--- src/rtl/dense_engine_pkg.sv ---
// Shared types and arithmetic helpers for the dense MAC engine family.
// Layer-specific weights live elsewhere; nothing here is layer-bound.
package dense_engine_pkg;

    typedef enum logic [1:0] {
        S_IDLE,
        S_ACCUM,
        S_FINAL,
        S_HOLD
    } state_t;

    function automatic int acc_w(input int width, input int n_in);
        return 2 * width + $clog2(n_in);
    endfunction

    // Round-half-up shift by nfrac, then clamp to a signed width-bit range.
    function automatic logic signed [63:0] sat_rshift(
        input logic signed [63:0] v,
        input int                 nfrac,
        input int                 width
    );
        logic signed [63:0] r;
        logic signed [63:0] hi;
        logic signed [63:0] lo;
        r = v;
        if (nfrac > 0) begin
            r = (v + (64'sd1 <<< (nfrac - 1))) >>> nfrac;
        end
        hi = (64'sd1 <<< (width - 1)) - 64'sd1;
        lo = -(64'sd1 <<< (width - 1));
        if (r > hi) begin
            r = hi;
        end else if (r < lo) begin
            r = lo;
        end
        return r;
    endfunction

endpackage

--- src/rtl/dense_requant.sv ---
// One neuron's output stage: bias add, rounding shift, saturation, activation.
module dense_requant
    import dense_engine_pkg::*;
#(
    parameter int                      ACC_W    = 37,
    parameter int                      WIDTH    = 16,
    parameter int                      NFRAC    = 10,
    parameter int                      ACT_MODE = 0,
    parameter logic signed [WIDTH-1:0] BIAS_J   = '0
) (
    input  logic signed [ACC_W-1:0] i_acc,
    output logic signed [WIDTH-1:0] o_res
);

    logic signed [63:0]      w_sum;
    logic signed [WIDTH-1:0] w_sat;

    always_comb begin
        w_sum = 64'(i_acc) + (64'(BIAS_J) <<< NFRAC);
        w_sat = WIDTH'(sat_rshift(w_sum, NFRAC, WIDTH));
        o_res = w_sat;
        if (ACT_MODE == 1 && w_sat[WIDTH-1]) begin
            o_res = '0;
        end
    end

endmodule

--- src/rtl/dense_mac_engine.sv ---
// Streaming dense layer: one feature per accept, all neurons in parallel,
// result held until the consumer takes it.
module dense_mac_engine
    import dense_engine_pkg::*;
#(
    parameter int                      N_IN     = 32,
    parameter int                      N_OUT    = 5,
    parameter int                      WIDTH    = 16,
    parameter int                      NFRAC    = 10,
    parameter int                      ACT_MODE = 0,
    parameter logic signed [WIDTH-1:0] WEIGHTS [N_IN][N_OUT] = '{default: '0},
    parameter logic signed [WIDTH-1:0] BIAS [N_OUT] = '{default: '0}
) (
    input  logic                     clk,
    input  logic                     reset_n,
    input  logic signed [WIDTH-1:0]  in_data,
    input  logic                     in_valid,
    input  logic                     in_last,
    output logic                     in_ready,
    output logic [N_OUT*WIDTH-1:0]   out_data,
    output logic                     out_valid,
    input  logic                     out_ready,
    output logic                     len_err
);

    localparam int ACC_W = acc_w(WIDTH, N_IN);
    localparam int IDX_W = (N_IN > 1) ? $clog2(N_IN) : 1;

    state_t                    r_state;
    state_t                    w_state_nxt;
    logic [IDX_W-1:0]          r_idx;
    logic signed [ACC_W-1:0]   r_acc [N_OUT];
    logic [N_OUT*WIDTH-1:0]    r_out;
    logic                      r_len_err;

    logic                      w_accept;
    logic                      w_at_last;
    logic signed [2*WIDTH-1:0] w_prod [N_OUT];
    logic signed [ACC_W-1:0]   w_acc_nxt [N_OUT];
    logic signed [WIDTH-1:0]   w_res [N_OUT];
    logic [N_OUT*WIDTH-1:0]    w_res_flat;

    assign in_ready  = reset_n && (r_state == S_IDLE || r_state == S_ACCUM);
    assign w_accept  = in_valid && in_ready;
    // idx is 0 in IDLE, so this also covers the single-feature case.
    assign w_at_last = (r_idx == IDX_W'(N_IN - 1));

    always_comb begin
        w_state_nxt = r_state;
        unique case (r_state)
            S_IDLE:  if (w_accept) w_state_nxt = w_at_last ? S_FINAL : S_ACCUM;
            S_ACCUM: if (w_accept && w_at_last) w_state_nxt = S_FINAL;
            S_FINAL: w_state_nxt = S_HOLD;
            S_HOLD:  if (out_ready) w_state_nxt = S_IDLE;
            default: w_state_nxt = S_IDLE;
        endcase
    end

    always_comb begin
        for (int j = 0; j < N_OUT; j++) begin
            w_prod[j] = (2*WIDTH)'(in_data) * (2*WIDTH)'(WEIGHTS[r_idx][j]);
            w_acc_nxt[j] = (r_state == S_IDLE) ? ACC_W'(w_prod[j])
                                               : r_acc[j] + ACC_W'(w_prod[j]);
        end
    end

    for (genvar j = 0; j < N_OUT; j++) begin : g_neuron
        dense_requant #(
            .ACC_W    (ACC_W),
            .WIDTH    (WIDTH),
            .NFRAC    (NFRAC),
            .ACT_MODE (ACT_MODE),
            .BIAS_J   (BIAS[j])
        ) u_requant (
            .i_acc (r_acc[j]),
            .o_res (w_res[j])
        );
    end

    always_comb begin
        w_res_flat = '0;
        for (int j = 0; j < N_OUT; j++) begin
            w_res_flat[j*WIDTH +: WIDTH] = w_res[j];
        end
    end

    always_ff @(posedge clk) begin
        if (!reset_n) begin
            r_state   <= S_IDLE;
            r_idx     <= '0;
            r_out     <= '0;
            r_len_err <= 1'b0;
            for (int j = 0; j < N_OUT; j++) begin
                r_acc[j] <= '0;
            end
        end else begin
            r_state <= w_state_nxt;
            if (w_accept) begin
                r_idx <= w_at_last ? '0 : r_idx + 1'b1;
                for (int j = 0; j < N_OUT; j++) begin
                    r_acc[j] <= w_acc_nxt[j];
                end
                // Framing is by count; in_last only feeds the error flag.
                if (in_last != w_at_last) begin
                    r_len_err <= 1'b1;
                end
            end
            if (r_state == S_FINAL) begin
                r_out <= w_res_flat;
            end
        end
    end

    assign out_data  = r_out;
    assign out_valid = (r_state == S_HOLD);
    assign len_err   = r_len_err;

endmodule

--- config.mk ---
export PLATFORM = ihp-sg13g2
export DESIGN_NAME = dense_mac_engine
export DESIGN_NICKNAME = d
export VERILOG_FILES = /design/src/rtl/dense_engine_pkg.sv /design/src/rtl/dense_requant.sv /design/src/rtl/dense_mac_engine.sv
export SDC_FILE = /design/constraint.sdc
export NUM_CORES = 1
export LEC_CHECK = 0
export ABC_CLOCK_PERIOD_IN_PS = 800
export BUFFER_PORTS_ARGS = -buffer_cell sg13g2_buf_2
export CAP_MARGIN = 25
export CORE_MARGIN = 17
export CORE_UTILIZATION = 31
export DETAILED_ROUTE_END_ITERATION = 8
export PLACE_DENSITY = 0.82
export SYNTH_ARGS = -nofsm -noshare
export SYNTH_HDL_FRONTEND = slang
export SYNTH_SLANG_ARGS = --single-unit
--- constraint.sdc ---
create_clock -name clk -period 0.8 [get_ports clk]
set_clock_uncertainty 0.15 [all_clocks]
set_input_delay 0.08 -clock clk [delete_from_list [all_inputs] [get_ports clk]]
set_output_delay 0.08 -clock clk [all_outputs]
set_load 0.005 [all_outputs]
==> results of run 1 <==
## cell type report
class,instances,area (sq um),area share [%]
inverter,4,21.8,1.41
clock buffer,4,34.5,2.23
sequential,8,396,25.6
multi-input combinational,28,296,19.2
timing repair buffer,19,158,10.2
tie,88,639,41.4
## metrics by stage
step	TNS [ns]	power (mW)	setup WS [ns]	hold WS, ns
floorplan	-0.230	0.713	-0.0764	0.0532
global placement	-0.399	0.666	-0.0960	0.136
detailed placement	-0.563	0.667	-0.108	0.136
CTS	-0.678	0.844	-0.0973	-0.0103
global route	-1.24	0.909	-0.164	-0.00261
finish	-0.688	0.857	-0.114	0.00524
## worst paths after layout
path	to	slack, ns	depth (start not counted)
worst max register to register	r_state[1]	-0.11	4
worst max-delay path	r_state[1]	-0.11	4
worst min-delay path	r_state[1]	0.005	3
worst min register to register	len_err	0.15	2
## state kept, by name (all words and copies together) (netlist names)
register / cells
len_err: 1
r_state: 2
r_idx: 5
## repair_timing
action | CTS | global route
setup endpoints to repair | 10 | 10
setup buffers | 2 | 1
gates resized for setup | 4 | 2
pin swaps | 5 | 3
gates cloned | 0 | 0
endpoints found under the hold margin | 2 | 1
## routing by layer
layer	vias up	wire, um	GRT usage, %
Metal5	-	0	0
Metal3	9	1480	6.70
Metal1	273	-	-
Metal2	195	1470	9.61
Metal4	0	24	0
## worst reg2reg max path, stage delays in order, from the launching register on
cell	delay, ns
dfrbpq_1	0.20
and4_1	0.19
nand3_1	0.11
buf_2	0.10
a21oi_2	0.05
## cell usage in the layout (no fill, tap or decap), drive strengths merged
cell    instances
dfrbpq          8
nor2b           1
inv             4
nor2            6
tiehi           8
and4            1
xor2            4
buf            23
nand3           3
o21ai           2
nand2           1
nand4           1
xnor2           1
and2            2
and3            1
a21oi           4
tielo          80
a21o            1
## kinds of logic (layout without fill, tap and decap cells)
kind of cell	after synthesis	count (layout)	synth area share, %
buffers and inverters	84	27	46.5
and+or+nand+nor	16	16	11.3
DFF	8	8	30.3
other	2	88	1.12
xor gates and xnor gates	5	5	5.60
AOI/OAI and AO/OA	7	7	5.18
## power by group through the flow
| stage | clock network (mW) | logic (mW) | registers (mW) |
|---|---|---|---|
| 2_1_floorplan | 0 | 0.137 | 0.576 |
| 3_3_place_gp | 0 | 0.0925 | 0.573 |
| 3_5_place_dp | 0 | 0.0938 | 0.573 |
| 4_1_cts | 0.181 | 0.0973 | 0.565 |
| 5_1_grt | 0.204 | 0.141 | 0.565 |
| 6_report | 0.174 | 0.118 | 0.566 |
==> reports/results.md, run 1 <==
- Die Outline Area: 9730 sq um
- share of post-route cells with drive strength above 1: 12.6%
- min setup slack post-route: -0.114 ns
- maximum clock frequency: 1.09 GHz
- count of unique library cells instantiated by Yosys: 18
- Max-Cap Viols: 0
- critical setup path kind: reg2reg
- final routed wire length divided by cell count: 19.7 um
- All-Layer GR Usage: 4.00%
- post-detailed-route via-to-cell ratio: 3.16
- post-placement cell count: 144
- final non-filler cell area: 1540 sq um
- count of H-tree levels built during CTS: 1
- arrival time of the worst setup path: 0.80 ns
- Core ar.: 3890 sq um
- startpoint of the lowest-slack register-to-register path: r_idx[1]
- last weighted congestion value of the routability-driven placer: 0.567
- cell area power density: 555 nW/um^2
- count of unresolved DRC violations after routing: 0
- combinational power share: 13.7%
- Die Y: 98.6 um
- proportion of power drawn by the clock network: 20.3%
- Num CTS Buffers: 3
- part of the Yosys area used for sequential elements: 30.3%
- CTS tree: done
- Worst-path clk slew: 0.05 ns
- Yosys warning total: 1
- gr ovfl total: 0
- critical-path cell list: and4_1 -> nand3_1 -> buf_2 -> a21oi_2
- initial antenna violation count: 0
- number of diodes: 0
- Final Hold Fails: 0
- number of max-fanout violations in the final report: 0
- number of setup violations in the final report: 10
- Critical path origin: r_idx[1]
- Die W: 98.6 um
- final std cells w/o fill: 151
- failing checks: setup timing
- I/O pin count: 104
- ys flop type: dfrbpq_1
- share of the clock period used by the worst path: 114%
- outcome: complete, but fails checks
- top-count cell post-synth: buf_1
- critical hold path startpoint: out_ready
- final-layout fill cell count: 267
- number of buffers and inverters on the critical path: 1
- number of standard cells after synthesis: 122
- effective utilization at floorplan: 33.3%
- top cell types by occurrence after synthesis: buf_1, dfrbpq_1, nor2_1
- cell types with the largest area share after synthesis: buf_1, dfrbpq_1, xor2_1
- number of synthesized register bits: 8
- internal power contribution: 0.678 mW
- Max FO, Critical Path: 3
- Net Switching: 0.179 mW
- area share of the largest cell type after synthesis: 44.8%
- maximum single-stage delay on the critical path: 0.20 ns
- number of nets with antenna violations after routing: 0
- dpl hpwl: 2700 um
- overall routed net length: 2970 um
- measured slew at the worst slew-check pin: 0.122 ns
- Setup crit end kind: flop
- clock buffer depth: 2
- average instance area after synthesis: 10.6 sq um
- kind of launch point of the worst setup path: flop
- Cell Area, Placed: 1470 sq um
- final-stage net count: 173
- number of global-route vias before repair: 552
- utilization of the core after routing: 39.7%
- Slew Viols, Final: 0
- slowest CP cell: dfrbpq_1
- crit-path leading delay family: simple AND/OR/NAND/NOR gates
- setup repair after global routing missed its margin: true
- wire length of the first global-routing pass: 4100 um
- Clock Sink Count: 8
- clock latency reported for the late side of the worst-skew pair: 0.15 ns
- row count: 16
- Tapcell Cnt: 0
- routed vias: 477
- Detailed Route Iter0 Violations: 15
- HP Class: in2reg
- Post-Syn Area: 1300 sq um
- leakage power figure: 145 nW
- maximum ir drop on the vdd rail: 0.00620 V
- top cell type by total area after synthesis: buf_1
- largest net degree at the start of global routing: 7
- DRT Pass-1 Iters: 4
- Relative slew margins: 95.1%
- port bufs: 7
- switching share of power: 20.9%
- signed area change from the synthesized netlist to the final layout: 19.2%
- Worst EP required: 0.68 ns
- Period minus WS final: 0.914 ns
- part of the total power dissipated in sequential elements: 66.0%
- root buffer cell: buf_2
(Power assumes the default switching activity.)
==> run 2: changes to the inputs <==
- CORE_UTILIZATION: 31 -> 40
- PLACE_DENSITY: 0.82 -> 0.64
- SYNTH_HIERARCHICAL: not set -> 1
==> run 2 against run 1 <==
  * The run ends with fanout limit, setup timing unresolved
  * First-iteration DRC count rose to 17 times the previous value
  * Non-clock buffer count rose by 225
  * Register-to-register slack got worse by 0.17 ns
  * Clock power rose to 26 times the previous value
  * Via count rose to 13 times the previous value
  * Synthesized cell count rose to 6.7 times the previous value
  * Maximum frequency fell by 15%
  * Setup slack got worse by 0.17 ns
  * Count of clock-buffer cells in the layout rose by 13
  * Cell count rose to 9.9 times the previous value
  * Utilization rose by 21 points
  * Largest power group unchanged
==> reports/results.md, run 2 <==
- maximum clock frequency: 0.924 GHz, -15%
- Max FO, Critical Path: 8, +5
- cell area power density: 605 nW/um^2, +8.9%
- overall routed net length: 23,600 um, +690%
- leakage power figure: 849 nW, +480%
- dpl hpwl: 17,200 um, +540%
- final non-filler cell area: 18,800 sq um, +1100%
- Relative slew margins: 88.7%, -6.4 points
- utilization of the core after routing: 61.2%, +21 points
- Clock Sink Count: 88, +80
- number of synthesized register bits: 88, +80
- path depth of the worst reg2reg path: 7, +3
- number of setup violations in the final report: 106, +96
- measured slew at the worst slew-check pin: 0.282 ns, +0.160 ns
- Setup crit end kind: flop
- arrival time of the worst setup path: 1.13 ns, +0.33 ns
- Die Outline Area: 44,800 sq um, +360%
- Min Hold Slack: 0.000715 ns, -0.00452 ns
- slowest CP cell: dfrbpq_2
- multiplexer area fraction after synthesis: 11.6%, +12 points
- top cell types by occurrence after synthesis: and2_1, dfrbpq_1, mux2_1
- Global Route Metal3 Usage: 10.7%, +4.0 points
- Detailed Route Iter0 Violations: 261, +246
- crit-path leading delay family: buffers and inverters
- Final Hold Fails: 0, unchanged
- Tapcell Cnt: 0, unchanged
- kind of launch point of the worst setup path: flop
- area share of the largest cell type after synthesis: 34.1%, -11 points
- power consumption: 11.4 mW, +1200%
- gr ovfl total: 0, unchanged
- Metal4 routing resource usage after global routing: 0%, unchanged
- Worst-path clk slew: 0.03 ns, -0.02 ns
- final routed wire length divided by cell count: 15.8 um, -20%
- effective utilization at floorplan: 41.0%, +7.7 points
- HP Class: in2reg
- final-stage net count: 1,508, +770%
- root buffer cell: buf_8
- critical hold path startpoint: in_valid
- I/O pin count: 104, unchanged
- Hold Path End: r_idx[4]
- initial antenna violation count: 0, unchanged
- critical setup path kind: reg2reg
- post-detailed-route via-to-cell ratio: 4.15, +31%
- fraction of the mapped netlist area in compound gates: 10.5%, +5.4 points
- area fraction in and, or, nand and nor cells after synthesis: 27.0%, +16 points
- failing checks: fanout limit, setup timing
- number of global-route vias before repair: 6,190, +1000%
- number of flip-flops under the largest register name: 80, +75
- count of unresolved DRC violations after routing: 0, unchanged
- CTS tree: done
- routed vias: 6,200, +1200%
- Post-Syn Area: 12,600 sq um, +880%
- largest net degree at the start of global routing: 19, +12
- last weighted congestion value of the routability-driven placer: 0.477, -16%
- outcome: complete, but fails checks
- maximum single-stage delay on the critical path: 0.21 ns, about the same
- global routing's busiest layer: Metal2
- setup repair after global routing missed its margin: true
- row count: 46, +30
- DRT Pass-1 Iters: 4, unchanged
- hold-fix buffer count after cts: 11
- number of standard cells after synthesis: 817, +570%
- average instance area after synthesis: 15.5 sq um, +46%
- Core ar.: 30,800 sq um, +690%
- Slew Viols, Final: 0, unchanged
- share of post-route cells with drive strength above 1: 14.9%, +2.4 points
- Max-Cap Viols: 0, unchanged
- signed area change from the synthesized netlist to the final layout: 49.1%
- cell mode on critical path: buf_8
- share of the clock period used by the worst path: 135%, +21 points
- startpoint of the lowest-slack register-to-register path: r_state[1]
- parity-gate share of the synthesized area counting xor and xnor cells: 8.62%, +3.0 points
- All-Layer GR Usage: 7.09%, +3.1 points
- hold path depth: 5, +2
- Num CTS Buffers: 17, +14
- clock buffer depth: 2, unchanged
- Cell Area, Placed: 16,600 sq um, +1000%
- maximum ir drop on the vdd rail: 0.0194 V, +210%
- top-count cell post-synth: and2_1
- number of max-fanout violations in the final report: 1, +1
- top cell type by total area after synthesis: dfrbpq_1
- Die Y: 212 um, +110%
- Die W: 212 um, +110%
- ys flop type: dfrbpq_1
- Metal2 layer usage reported by global route: 18.5%, +8.9 points
- most common library cell in the layout ignoring fill and taps: tielo
- number of diodes: 0, unchanged
- count of H-tree levels built during CTS: 4, +3
- cell types with the largest area share after synthesis: dfrbpq_1, mux2_1, and2_1
- endpoint of the worst-slack reg-to-reg timing path: out_data[42]
- number of buffers and inverters on the critical path: 4, +3
- reg-to-reg setup timing slack: -0.28 ns, -0.17 ns
- Worst EP required: 0.85 ns, +0.17 ns
- commonest cells after routing, fill and taps aside: tielo, and2_1, buf_1
- main combinational cell family by area after synthesis: simple AND/OR/NAND/NOR gates
- Yosys warning total: 9, +8
- port bufs: 87, +80
- min setup slack post-route: -0.282 ns, -0.168 ns
- clock latency reported for the late side of the worst-skew pair: 0.31 ns, +0.16 ns
- wire length of the first global-routing pass: 37,500 um, +810%
- part of the Yosys area used for sequential elements: 34.1%, +3.9 points
- Period minus WS final: 1.08 ns, +0.168 ns
- count of unique library cells instantiated by Yosys: 31, +13
- critical-path cell list: inv_4 -> nor2_2 -> buf_8 -> buf_8 -> buf_8 -> mux2_1 -> and2_1
- number of nets with antenna violations after routing: 0, unchanged
run 2: cell types whose count changed after synthesis, sizes merged, moves of 32 or more:
cell | before | now
a22oi | 0 | 40
nand2 | 1 | 75
mux2 | 0 | 81
and2 | 2 | 123
xnor2 | 1 | 59
dfrbpq | 8 | 88
o21ai | 2 | 71
nand4 | 1 | 33
inv | 4 | 36
run 2: kinds of logic (layout without fill, tap and decap cells):
family                    Yosys count  count (layout)
AOI/OAI and AO/OA                 133             133
xor gates and xnor gates           75              75
buffers and inverters              90             305
DFF                                88              88
muxes                              81              81
other                               2             463
and+or+nand+nor                   348             348
run 2: area by class of cell:
type / instances / area (sq um)
flip-flops and latches: 88 / 4370
clock inverters: 8 / 43.5
fillers: 1690 / 12000
tie cells: 463 / 3360
multi-input cells: 637 / 7330
clock buffers: 17 / 749
inverters: 36 / 201
repair buffers: 244 / 2780
run 2: repair_timing:
action / in CTS / in global routing
setup buffers: 73 / 28
setup endpoints to repair: 170 / 171
hold endpoints to repair: 38 / 1
gates resized for setup: 46 / 28
pin swaps: 43 / 5
cloned: 0 / 0
run 2: worst reg2reg max path, delay by kind of cell, from the launching register on:
kind | cells | stage delay (ns)
buffers and inverters | 4 | 0.31
flip-flops | 1 | 0.21
AND/OR/NAND/NOR | 2 | 0.17
multiplexers | 1 | 0.15
run 2: report_power, final:
| part | internal [mW] | switching, mW | total, mW |
|---|---|---|---|
| sequential | 5.99 | 0.00834 | 6.00 |
| clock | 3.03 | 1.48 | 4.51 |
| combinational | 0.322 | 0.562 | 0.885 |
run 2: how the worst max path moves through the flow:
stage	start	to	cells past startpoint
2_1_floorplan	r_state[1]	out_data[13]	6
3_3_place_gp	r_state[1]	out_data[51]	6
3_5_place_dp	r_state[1]	out_data[69]	6
4_1_cts	r_state[1]	out_data[10]	7
5_1_grt	r_state[1]	out_data[10]	7
6_report	r_state[1]	out_data[42]	7
run 2: stage by stage:
| step | cells | worst slack (ns) | TNS (ns) |
|---|---|---|---|
| detailed placement | 1356 | -0.313 | -21.38 |
| floorplan | 1278 | -0.191 | -15.48 |
| global route | 1493 | -0.315 | -26.61 |
| CTS | 1465 | -0.299 | -23.79 |
| global placement | 1356 | -0.286 | -20.49 |
| finish | 1493 | -0.282 | -21.22 |
run 2: routing by layer:
| layer | part of all wire, % | vias to the layer above | routed length, um |
|---|---|---|---|
| Metal3 | 40 | 44 | 9320 |
| Metal2 | 60 | 2360 | 14100 |
| Metal1 | - | 3796 | - |
| Metal4 | 0.68 | 0 | 161 |
| Metal5 | 0 | - | 0 |
==> run 3: changes to the inputs <==
- CORE_UTILIZATION: 40 -> 45
- PLACE_DENSITY: 0.64 -> 0.7
==> run 3 against run 2 <==
  * The run still ends with fanout limit, setup timing unresolved
  * Count of clock-buffer cells in the layout is the same
  * Critical path depth is the same
  * Sequential share of layout area grew 0.44 points
  * Combinational power shrank 4.5%
  * First-iteration DRC count grew 21%
  * Maximum frequency shrank 3.4%
  * Total power shrank 0.63%
  * Via count grew 0.35%
  * Sequential power is essentially flat
  * Clock power is essentially flat
  * Cell count shrank 0.94%
  * Utilization grew 6.9 points
  * Highest routed layer unchanged
==> reports/results.md, run 3 (synthesis results as in run 2) <==
- outcome: complete, but fails checks
- failing checks: fanout limit, setup timing
- cell area power density: 612 nW/um^2, +1.3%
- Detailed Route Iter0 Violations: 315, +21%
- share of post-route cells with drive strength above 1: 14.7%, -0.26 points
- count of H-tree levels built during CTS: 4, unchanged
- Core ar.: 27,200 sq um, -12%
- share of the clock period used by the worst path: 140%, +4.7 points
- Die Outline Area: 40,600 sq um, -9.4%
- number of max-fanout violations in the final report: 1, unchanged
- Setup crit end kind: flop
- utilization of the core after routing: 68.1%, +6.9 points
- All-Layer GR Usage: 7.57%, +0.47 points
- Die Y: 202 um, -4.8%
- port bufs: 87, unchanged
- maximum clock frequency: 0.893 GHz, -3.4%
- startpoint of the lowest-slack register-to-register path: r_state[1]
- critical hold path startpoint: in_valid
- number of nets with antenna violations after routing: 0, unchanged
- number of diodes: 0, unchanged
- root buffer cell: buf_8
- I/O pin count: 104, unchanged
- CTS tree: done
- Num CTS Buffers: 17, unchanged
- Max-Cap Viols: 0, unchanged
- routed vias: 6,222, +0.35%
- combined area of the multi-input logic cells: 7310 sq um, -0.27%
- Slew Viols, Final: 0, unchanged
- kind of launch point of the worst setup path: flop
- signed area change from the synthesized netlist to the final layout: 46.3%
- combinational power share: 7.5%, -0.3 points
- Hold Path End: r_idx[3]
- HP Class: in2reg
- last weighted congestion value of the routability-driven placer: 0.495, +3.7%
- measured slew at the worst slew-check pin: 0.183 ns, -0.0987 ns
- Worst EP required: 0.85 ns, about the same
- Relative slew margins: 92.7%, +3.9 points
- slowest CP cell: dfrbpq_2
- Die W: 202 um, -4.8%
- final-stage net count: 1,494, -0.93%
- gr ovfl total: 0, unchanged
- initial antenna violation count: 0, unchanged
- critical-path cell list: inv_4 -> nor2_2 -> buf_8 -> buf_2 -> buf_16 -> mux2_1 -> and2_1
- leakage power figure: 640 nW, -25%
- number of setup violations in the final report: 102, -3.8%
- most common library cell in the layout ignoring fill and taps: tielo
- path depth of the worst reg2reg path: 7, unchanged
- setup repair after global routing missed its margin: true
- Final Hold Fails: 0, unchanged
- Net Switching: 2.02 mW, -1.7%
- min setup slack post-route: -0.319 ns, -0.0377 ns
- overall routed net length: 23,000 um, -2.2%
- effective utilization at floorplan: 46.5%, +5.5 points
- clock buffer depth: 2, unchanged
- count of unresolved DRC violations after routing: 0, unchanged
- Tapcell Cnt: 0, unchanged
- Period minus WS final: 1.12 ns, +0.0377 ns
- clock latency reported for the late side of the worst-skew pair: 0.31 ns, about the same
- number of global-route vias before repair: 6,070, -1.9%
- maximum single-stage delay on the critical path: 0.21 ns, about the same
- Clock Sink Count: 88, unchanged
- wire length of the first global-routing pass: 36,100 um, -3.7%
- critical setup path kind: reg2reg
- post-detailed-route via-to-cell ratio: 4.21, +1.3%
- Worst-path clk slew: 0.03 ns, about the same
- internal power contribution: 9.30 mW, -0.41%
- dpl hpwl: 16,900 um, -1.6%
- final-layout fill cell count: 1,384, -18%
- largest net degree at the start of global routing: 19, unchanged
- power consumption: 11.3 mW, -0.63%
- maximum ir drop on the vdd rail: 0.0208 V, +7.3%
- switching share of power: 17.9%, -0.19 points
- hold path depth: 5, unchanged
- row count: 43, -6.5%
- hold-fix buffer count after cts: 6, -5
- area occupied by registers: 4370 sq um, unchanged
- Max FO, Critical Path: 7, -1
- commonest cells after routing, fill and taps aside: tielo, and2_1, buf_1
- reg-to-reg setup timing slack: -0.32 ns, -0.04 ns
- DRT Pass-1 Iters: 4, unchanged
- arrival time of the worst setup path: 1.17 ns, +0.04 ns
- endpoint of the worst-slack reg-to-reg timing path: out_data[41]
- proportion of power drawn by the clock network: 39.6%, about the same
- part of the total power dissipated in sequential elements: 53.0%, +0.4 points
- final routed wire length divided by cell count: 15.6 um, -1.3%
- number of flip-flops under the largest register name: 80, unchanged
run 3: changes by cell type in the layout (fill, tap and decap cells not counted), moves of 3 or more:
cell	change
buf_1	-8
buf_2	+7
buf_4	+3
buf_8	-9
dlygate4sd3_1	-4
run 3: area by class of cell:
| type | instances | area share, % |
|---|---|---|
| Timing Repair Buffer | 230 | 13.3 |
| Multi-Input combinational cell | 637 | 39.5 |
| Clock inverter | 8 | 0.236 |
| Sequential cell | 88 | 23.7 |
| Clock buffer | 17 | 4.05 |
| Tie cell | 463 | 18.2 |
| Inverter | 36 | 1.09 |
run 3: per-layer routing:
layer	up-vias	track usage, %	wire length, um
Metal1	3761	-	-
Metal2	2391	19.7	13600
Metal3	70	11.4	9080
Metal4	0	0	359
Metal5	-	0	0
run 3: how the worst max path moves through the flow:
| stage | cells after the start | slack (ns) | start | end |
|---|---|---|---|---|
| floorplan | 6 | -0.19 | r_state[1] | out_data[13] |
| global placement | 6 | -0.25 | r_state[1] | out_data[52] |
| detailed placement | 6 | -0.26 | r_state[1] | out_data[27] |
| CTS | 6 | -0.29 | r_state[1] | out_data[49] |
| global route | 4 | -0.37 | r_state[1] | out_valid |
| finish | 7 | -0.32 | r_state[1] | out_data[41] |
run 3: stage by stage:
stage               TNS, ns  cells  worst slack (ns)  cell area [sq um]  hold slack [ns]
detailed placement   -19.08   1353            -0.263              16600            0.141
finish               -22.36   1479            -0.319              18500           0.0141
CTS                  -23.24   1451            -0.288              18100         0.000374
global placement     -18.85   1353            -0.251              16600            0.136
global route         -33.22   1479            -0.369              18500          -0.0264
floorplan            -15.48   1278            -0.191              16000           0.0646
run 3: timing repair:
item	CTS	global route
pin swaps	6	1
setup buffers	67	30
resized for setup	32	28
endpoints found under the setup margin	171	170
hold endpoints to repair	13	2
run 3: power by group through the flow:
stage               logic (mW)  clock network [mW]  registers [mW]
finish                   0.845                4.48            5.99
global route             0.976                4.76            5.99
CTS                      0.727                4.56            5.99
detailed placement       0.702                   0            6.04
global placement         0.702                   0            6.04
floorplan                0.651                   0            6.04
run 3: critical path, delay by kind of cell, from the launching register on:
kind | cells | cell delay [ns]
multiplexers | 1 | 0.15
buffers and inverters | 4 | 0.34
AND/OR/NAND/NOR | 2 | 0.16
flip-flops | 1 | 0.21
